**src/rtl/harvester_pkg.sv**
```systemverilog
`default_nettype none
// ============================================================================
// Module      : harvester_pkg
// Description : Shared types and helpers for the constraint sample harvester:
//               FSM state encoding, xorshift32 lane width, golden-ratio lane
//               seed spreading constant, lane-count and PRNG step functions.
// Revision    : 1.0 - initial release
// ============================================================================
package harvester_pkg;

    typedef enum logic [1:0] {
        IDLE = 2'd0,
        RUN  = 2'd1,
        DONE = 2'd2
    } state_t;

    localparam int          XS_LANE_W     = 32;
    localparam logic [31:0] c_GOLDEN_SEED = 32'h9E3779B9;

    // Number of 32-bit xorshift lanes needed to cover a candidate of width w.
    function automatic int lane_count(input int w);
        return (w + XS_LANE_W - 1) / XS_LANE_W;
    endfunction

    // One xorshift32 step (13/17/5 triple).
    function automatic logic [31:0] xs_step(input logic [31:0] v);
        logic [31:0] x;
        x = v;
        x = x ^ (x << 13);
        x = x ^ (x >> 17);
        x = x ^ (x << 5);
        return x;
    endfunction

    // Per-lane seed: spread the user seed across lanes with the golden-ratio
    // constant; a zero state would lock xorshift at zero, so it becomes 1.
    function automatic logic [31:0] seed_lane(input logic [31:0] seed, input int k);
        logic [31:0] kk;
        logic [31:0] v;
        kk = 32'(k);
        v  = seed ^ (kk * c_GOLDEN_SEED);
        return (v == 32'h0) ? 32'h1 : v;
    endfunction

endpackage : harvester_pkg
`default_nettype wire

```
**src/rtl/harvester_fifo.sv**
```systemverilog
`default_nettype none
// ============================================================================
// Module      : harvester_fifo
// Description : Synchronous FIFO holding accepted samples. Valid/ready read
//               side with the head presented combinationally; the full flag
//               is registered state so a same-cycle pop never feeds back into
//               the producer's push decision.
// Ports       : clk, rst_n   - clock, asynchronous active-low reset
//               i_push       - write request (ignored when full unless popping)
//               i_data       - write data
//               o_full       - FIFO holds DEPTH entries
//               o_valid      - FIFO non-empty
//               o_data       - head entry (zero when empty)
//               i_ready      - consumer ready; pop when o_valid && i_ready
// Revision    : 1.0 - initial release
// ============================================================================
module harvester_fifo #(
    parameter int WIDTH = 8,
    parameter int DEPTH = 8
) (
    input  logic             clk,
    input  logic             rst_n,
    input  logic             i_push,
    input  logic [WIDTH-1:0] i_data,
    output logic             o_full,
    output logic             o_valid,
    output logic [WIDTH-1:0] o_data,
    input  logic             i_ready
);

    localparam int c_AW = $clog2(DEPTH);

    logic [WIDTH-1:0] r_mem [DEPTH];
    logic [c_AW-1:0]  r_wr_ptr;
    logic [c_AW-1:0]  r_rd_ptr;
    logic [c_AW:0]    r_count;

    logic w_empty;
    logic w_pop;
    logic w_push;

    assign w_empty = (r_count == '0);
    assign o_full  = (r_count == (c_AW+1)'(DEPTH));
    assign o_valid = !w_empty;
    assign o_data  = w_empty ? '0 : r_mem[r_rd_ptr];

    assign w_pop  = i_ready && !w_empty;
    // A pop in the same cycle frees the slot the push is about to use.
    assign w_push = i_push && (!o_full || w_pop);

    always_ff @(posedge clk) begin
        if (w_push) begin
            r_mem[r_wr_ptr] <= i_data;
        end
    end

    always_ff @(posedge clk or negedge rst_n) begin
        if (!rst_n) begin
            r_wr_ptr <= '0;
            r_rd_ptr <= '0;
            r_count  <= '0;
        end else begin
            if (w_push) begin
                r_wr_ptr <= r_wr_ptr + c_AW'(1);
            end
            if (w_pop) begin
                r_rd_ptr <= r_rd_ptr + c_AW'(1);
            end
            case ({w_push, w_pop})
                2'b10:   r_count <= r_count + (c_AW+1)'(1);
                2'b01:   r_count <= r_count - (c_AW+1)'(1);
                default: r_count <= r_count;
            endcase
        end
    end

endmodule : harvester_fifo
`default_nettype wire

```
**src/rtl/constraint_sample_harvester.sv**
```systemverilog
`default_nettype none
// ============================================================================
// Module      : constraint_sample_harvester
// Description : Stimulus/collection stage around a combinational constraint
//               checker. Drives xorshift32 candidates on cand_o, samples the
//               checker verdict x_i in the same cycle, buffers satisfying
//               candidates in a FIFO and streams them out via valid/ready.
//               A run ends on reaching the sample target or the attempt
//               budget.
// Ports       : clk, rst_n        - clock, asynchronous active-low reset
//               start_i           - start pulse (honoured only in IDLE)
//               seed_i            - PRNG seed
//               num_samples_i     - hit target (0 = finish immediately)
//               max_attempts_i    - attempt budget (0 = unlimited)
//               cand_o / x_i      - candidate to checker / checker verdict
//               busy_o, done_o    - running / one-cycle completion pulse
//               timeout_o         - sticky budget-exhausted flag
//               hit_cnt_o         - samples accepted this run
//               smp_valid_o, smp_data_o, smp_ready_i - sample stream
// Options     : HARVEST_DEDUP_EN  - reject a hit equal to the last pushed
//                                   candidate of the run
// Revision    : 1.0 - initial release
// ============================================================================
module constraint_sample_harvester
    import harvester_pkg::*;
#(
    parameter int CAND_W     = 185,
    parameter int FIFO_DEPTH = 8,
    parameter int CNT_W      = 16,
    parameter int ATT_W      = 32
) (
    input  logic              clk,
    input  logic              rst_n,
    input  logic              start_i,
    input  logic [31:0]       seed_i,
    input  logic [CNT_W-1:0]  num_samples_i,
    input  logic [ATT_W-1:0]  max_attempts_i,
    output logic [CAND_W-1:0] cand_o,
    input  logic              x_i,
    output logic              busy_o,
    output logic              done_o,
    output logic              timeout_o,
    output logic [CNT_W-1:0]  hit_cnt_o,
    output logic              smp_valid_o,
    output logic [CAND_W-1:0] smp_data_o,
    input  logic              smp_ready_i
);

    localparam int c_NL = lane_count(CAND_W);
    localparam int c_LW = c_NL * XS_LANE_W;

    state_t            r_state;
    logic [c_LW-1:0]   r_lanes;
    logic [CAND_W-1:0] r_cand;
    logic [CNT_W-1:0]  r_target;
    logic [ATT_W-1:0]  r_budget;
    logic [ATT_W-1:0]  r_att;
    logic [CNT_W-1:0]  r_hit;
    logic              r_busy;
    logic              r_done;
    logic              r_timeout;

    logic [c_LW-1:0]   w_lanes_seed;
    logic [c_LW-1:0]   w_lanes_next;
    logic              w_start_acc;
    logic              w_run;
    logic              w_dup;
    logic              w_accept;
    logic              w_fifo_full;
    logic              w_stall;
    logic              w_step;
    logic              w_push;
    logic [CNT_W-1:0]  w_hit_nxt;
    logic [ATT_W-1:0]  w_att_nxt;
    logic              w_tgt_met;
    logic              w_bud_met;

    // ------------------------------------------------------------------
    // PRNG lanes
    // ------------------------------------------------------------------
    for (genvar k = 0; k < c_NL; k++) begin : g_lane
        assign w_lanes_seed[k*XS_LANE_W +: XS_LANE_W] = seed_lane(seed_i, k);
        assign w_lanes_next[k*XS_LANE_W +: XS_LANE_W] =
            xs_step(r_lanes[k*XS_LANE_W +: XS_LANE_W]);
    end

    // ------------------------------------------------------------------
    // Attempt decode
    // ------------------------------------------------------------------
    assign w_start_acc = (r_state == IDLE) && start_i;
    assign w_run       = (r_state == RUN);
    assign w_accept    = x_i && !w_dup;
    // Full is the registered flag, so a concurrent pop only helps next cycle.
    assign w_stall     = w_run && w_accept && w_fifo_full;
    assign w_step      = w_run && !w_stall;
    assign w_push      = w_step && w_accept;

    assign w_hit_nxt = (w_push && (r_hit != '1)) ? r_hit + CNT_W'(1) : r_hit;
    assign w_att_nxt = (r_att != '1) ? r_att + ATT_W'(1) : r_att;
    assign w_tgt_met = (w_hit_nxt == r_target);
    assign w_bud_met = (r_budget != '0) && (w_att_nxt == r_budget);

`ifdef HARVEST_DEDUP_EN
    logic [CAND_W-1:0] r_last;
    logic              r_last_vld;

    assign w_dup = r_last_vld && (r_cand == r_last);

    always_ff @(posedge clk or negedge rst_n) begin
        if (!rst_n) begin
            r_last     <= '0;
            r_last_vld <= 1'b0;
        end else if (w_start_acc) begin
            r_last     <= '0;
            r_last_vld <= 1'b0;
        end else if (w_push) begin
            r_last     <= r_cand;
            r_last_vld <= 1'b1;
        end
    end
`else
    assign w_dup = 1'b0;
`endif

    // ------------------------------------------------------------------
    // Control FSM
    // ------------------------------------------------------------------
    always_ff @(posedge clk or negedge rst_n) begin
        if (!rst_n) begin
            r_state   <= IDLE;
            r_lanes   <= {c_NL{32'h1}};
            r_cand    <= '0;
            r_target  <= '0;
            r_budget  <= '0;
            r_att     <= '0;
            r_hit     <= '0;
            r_busy    <= 1'b0;
            r_done    <= 1'b0;
            r_timeout <= 1'b0;
        end else begin
            r_done <= 1'b0;
            case (r_state)
                IDLE: begin
                    if (start_i) begin
                        r_target  <= num_samples_i;
                        r_budget  <= max_attempts_i;
                        r_att     <= '0;
                        r_hit     <= '0;
                        r_timeout <= 1'b0;
                        if (num_samples_i == '0) begin
                            r_state <= DONE;
                            r_done  <= 1'b1;
                        end else begin
                            // Seeded lanes are the first candidate of the run.
                            r_lanes <= w_lanes_seed;
                            r_cand  <= w_lanes_seed[CAND_W-1:0];
                            r_state <= RUN;
                            r_busy  <= 1'b1;
                        end
                    end
                end
                RUN: begin
                    if (w_step) begin
                        r_att   <= w_att_nxt;
                        r_hit   <= w_hit_nxt;
                        r_lanes <= w_lanes_next;
                        r_cand  <= w_lanes_next[CAND_W-1:0];
                        if (w_tgt_met || w_bud_met) begin
                            r_state   <= DONE;
                            r_done    <= 1'b1;
                            r_busy    <= 1'b0;
                            // Reaching the target takes precedence over budget.
                            r_timeout <= !w_tgt_met;
                        end
                    end
                end
                DONE: begin
                    r_state <= IDLE;
                end
                default: begin
                    r_state <= IDLE;
                    r_busy  <= 1'b0;
                end
            endcase
        end
    end

    // ------------------------------------------------------------------
    // Sample buffer
    // ------------------------------------------------------------------
    harvester_fifo #(
        .WIDTH (CAND_W),
        .DEPTH (FIFO_DEPTH)
    ) u_fifo (
        .clk     (clk),
        .rst_n   (rst_n),
        .i_push  (w_push),
        .i_data  (r_cand),
        .o_full  (w_fifo_full),
        .o_valid (smp_valid_o),
        .o_data  (smp_data_o),
        .i_ready (smp_ready_i)
    );

    assign cand_o    = r_cand;
    assign busy_o    = r_busy;
    assign done_o    = r_done;
    assign timeout_o = r_timeout;
    assign hit_cnt_o = r_hit;

endmodule : constraint_sample_harvester
`default_nettype wire
```
**config.mk**
```make
export PLATFORM = ihp-sg13g2
export DESIGN_NAME = constraint_sample_harvester
export DESIGN_NICKNAME = d
export VERILOG_FILES = /design/src/rtl/harvester_pkg.sv /design/src/rtl/harvester_fifo.sv /design/src/rtl/constraint_sample_harvester.sv
export SDC_FILE = /design/constraint.sdc
export NUM_CORES = 2
export LEC_CHECK = 0
export ABC_AREA = 0
export BUFFER_PORTS_ARGS = -buffer_cell sg13g2_buf_2
export CAP_MARGIN = 20
export CORE_MARGIN = 22
export CORE_UTILIZATION = 33
export CTS_BUF_LIST = sg13g2_buf_16
export DETAILED_ROUTE_END_ITERATION = 8
export PLACE_DENSITY_LB_ADDON = 0.3
export REMOVE_ABC_BUFFERS = 1
export SYNTH_ARGS = -nofsm -noshare
export SYNTH_HDL_FRONTEND = slang
export SYNTH_SLANG_ARGS = --single-unit
export TNS_END_PERCENT = 30
```
**constraint.sdc**
```tcl
create_clock -name clk -period 4.55 [get_ports clk]
set_input_delay 0.455 -clock clk [delete_from_list [all_inputs] [get_ports clk]]
set_output_delay 0.455 -clock clk [all_outputs]
set_load 0.1 [all_outputs]
```
==> results.sh <==
export IMPL_clkSinkCount=1789
export IMPL_setup_viol=0
export IMPL_hold_ws_ns=0.183
export IMPL_hold_path_class="in2reg"
export IMPL_tap_cells=0
export IMPL_dieArea_sq_um=559000
export IMPL_mostFrequentLayoutCells="1789 x dfrbpq_1, 1506 x mux2_1, 1480 x tiehi"
export IMPL_startpoint_type="flip-flop"
export IMPL_area_delta_synth_final_pct=15.5
export IMPL_grt_max_degree=17
export IMPL_gp_congestion=0.534
export IMPL_hp_start="max_attempts_i[17]"
export IMPL_root_buffer="buf_16"
export IMPL_multi_input_area_sq_um=66200
export IMPL_synthTopCellsByArea="dfrbpq_1 54%, mux2_1 17%, mux4_1 8.6%"
export IMPL_failed_checks="max-fanout violations"
export IMPL_drt_iter0_markers=3036
export IMPL_grt_setup_unrepaired="no"
export IMPL_ys_warn_count=1
export IMPL_first_global_vias=63400
export IMPL_rrSetupSlack_ns=1.36
export IMPL_port_buffers=474
export IMPL_grt_use_total_pct=8.83
export IMPL_drtPass1Iterations=5
export IMPL_ioPinCount=475
export IMPL_synth_area_sq_um=164000
export IMPL_synthDominantCellAreaShare_pct=53.6
export IMPL_cts_buffers_inserted=273
export IMPL_finish_utilization_pct=38.2
export IMPL_htreeDepth=5
export IMPL_worstHoldEndpoint="r_budget[17]$_DFFE_PN0P_"
export IMPL_avgSynthCellArea_sq_um=22.1
export IMPL_layout_drive_gt1_share_pct=9.03
export IMPL_reg2reg_from="r_state[1]$_DFFE_PN0P_"
export IMPL_crit_type="reg2out"
export IMPL_layout_setup_ws_ns=1.16
export IMPL_yosysTopAreaCell="dfrbpq_1"
export IMPL_crit_required_ns=4.09
export IMPL_crit_path_max_fanout=8
export IMPL_wl_metal3_um=190000
export IMPL_syn_inst=7397
export IMPL_synth_cell_types=37
export IMPL_worstMarginPinSlew_ns=1.02
export IMPL_initial_core_util_pct=33.1
export IMPL_postCtsSetupBuffers=0
export IMPL_fmax_mhz=295
export IMPL_r2r_end="u_fifo.r_mem[3][60]$_DFFE_PP_"
export IMPL_antenna_found_initial=24
export IMPL_crit_arrival_ns=2.93
export IMPL_wl_metal4_um=6790
export IMPL_drc=0
export IMPL_relSlewSlack_pct=59.3
export IMPL_die_w_um=748
export IMPL_ys_ff_latch=1789
export IMPL_clkTransAtPathRegs_ns=0.02
export IMPL_vias_per_cell=6.30
export IMPL_fillCellCount=29600
export IMPL_hold_violations=0
export IMPL_finalMaxSlewViolations=0
export IMPL_drtAntennaViolNets=0
export IMPL_design_area_sq_um=189000
export IMPL_cp_end_kind="output port"
export IMPL_clk_path_buf_depth=4
export IMPL_drv_fanout=2
export IMPL_status="complete, but fails checks"
export IMPL_yosysSeqAreaShare_pct=53.6
export IMPL_drt_metal2_wl_um=199000
export IMPL_reg2regPathDepth=8
export IMPL_dpl_instance_area_sq_um=176000
export IMPL_cap_viol_max_count=0
export IMPL_insertion_delay_ns=0.48
export IMPL_final_nets=9501
export IMPL_tritoncts="done"
export IMPL_layout_commonest_cell="dfrbpq_1"
export IMPL_num_rows=186
export IMPL_num_vias=59300
export IMPL_fin_crit_sh_pct=74.5
export IMPL_grt_pass1_wl_um=556000
export IMPL_area_sequential_sq_um=87600
export IMPL_finalWirelength_um=396000
export IMPL_globalRouteOverflowTotal=0
export IMPL_min_delay_path_depth=2
export IMPL_dp_slack_ns=1.02
export IMPL_hpwl_um=310000
export IMPL_min_period_ns=3.39
export IMPL_wl_per_cell_um=42.0
export IMPL_die_h_um=748
export IMPL_coreArea_sq_um=495000
export IMPL_finClkSkew_ns=0.0217
[critical path: stages (launching register included)]
cell      delay, ns
dfrbpq_1       0.53
buf_8          0.22
buf_2          0.19
buf_1          0.37
buf_1          0.39
mux4_1         0.28
nand2b_1       0.07
a21oi_1        0.15
buf_2          0.26
[routing by layer]
layer / share of wire, % / GRT usage, % / vias to the layer above
Metal5: 0.085 / 0 / -
Metal4: 1.7 / 0.0869 / 55
Metal3: 48 / 15.6 / 948
Metal2: 50 / 20.0 / 28200
Metal1: - / - / 30100
[cell type report]
class | instances | area share (%)
inverter | 73 | 0.211
multi-input combinational | 4380 | 35.0
clock buffer | 273 | 6.56
timing repair buffer | 1419 | 6.10
antenna | 3 | 0.00865
clock inverter | 3 | 0.00865
tie | 1480 | 5.69
sequential | 1789 | 46.4
[cells in the mapped netlist]
master       n
a21o_1      22
nand3b_1     9
and4_1      24
dfrbpq_1  1789
or2_1       13
nand4_1     54
o21ai_1    429
inv_1       72
buf_1      941
buf_8       26
a221oi_1    15
or4_1        5
a22oi_1     79
and3_2       8
nand2_1    390
and3_1      11
and2_1      49
a21oi_1    369
nand3_1     64
buf_2      156
mux2_1    1506
nand2b_1   212
nor3_2       5
buf_16       1
xnor2_1    353
tiehi        1
or3_1        7
nor2_1     235
buf_4       30
inv_2        1
nor4_2      17
mux4_1     370
nor2b_1     16
nor4_1      38
nor3_1      38
nand2_2      1
xor2_1      41
[kinds of logic after synthesis]
| logic type | after synthesis | share of synthesized area, % |
|---|---|---|
| AND/OR/NAND/NOR | 1196 | 6.37 |
| flip-flops | 1789 | 53.6 |
| multiplexers | 1876 | 25.3 |
| other | 1 | 0.00444 |
| AO/OA/AOI/OAI | 914 | 5.25 |
| buffers and inverters | 1227 | 5.95 |
| XOR/XNOR | 394 | 3.50 |
[how the worst max path moves through the flow]
stage                                          end                      startpoint  slack (ns)
floorplan             u_fifo.r_mem[0][0]$_DFFE_PP_                             x_i       -9.02
global placement    u_fifo.r_mem[3][111]$_DFFE_PP_                             x_i        1.10
detailed placement   u_fifo.r_mem[3][60]$_DFFE_PP_                             x_i        1.02
CTS                                smp_data_o[123]  u_fifo.r_rd_ptr[0]$_DFFE_PN0P_        0.85
global route                       smp_data_o[123]  u_fifo.r_rd_ptr[0]$_DFFE_PN0P_        0.76
finish                              smp_data_o[38]  u_fifo.r_rd_ptr[0]$_DFFE_PN0P_        1.16
[state kept, by name (all words and copies together), names as in the netlist]
name	cells
busy_o	1
cand_o	6
done_o	1
hit_cnt_o	16
r_att	32
r_budget	32
r_lanes	192
r_state	2
r_target	16
timeout_o	1
u_fifo.r_count	4
u_fifo.r_mem	1480
u_fifo.r_rd_ptr	3
u_fifo.r_wr_ptr	3
[what timing repair did]
action / in CTS / in global routing
hold buffers: 10 / 0
gates resized for setup: 0 / 0
endpoints found under the hold margin: 10 / 0
[metrics by stage]
step	std cells	setup TNS (ns)
finish	9420	0
global placement	9131	0
CTS	9417	0
detailed placement	9131	0
floorplan	7722	-9195.58
global route	9417	0
Power is left out: the tool's default activity adds up to more than one toggle a clock period on the data nets, which glitch-free logic cannot reach.
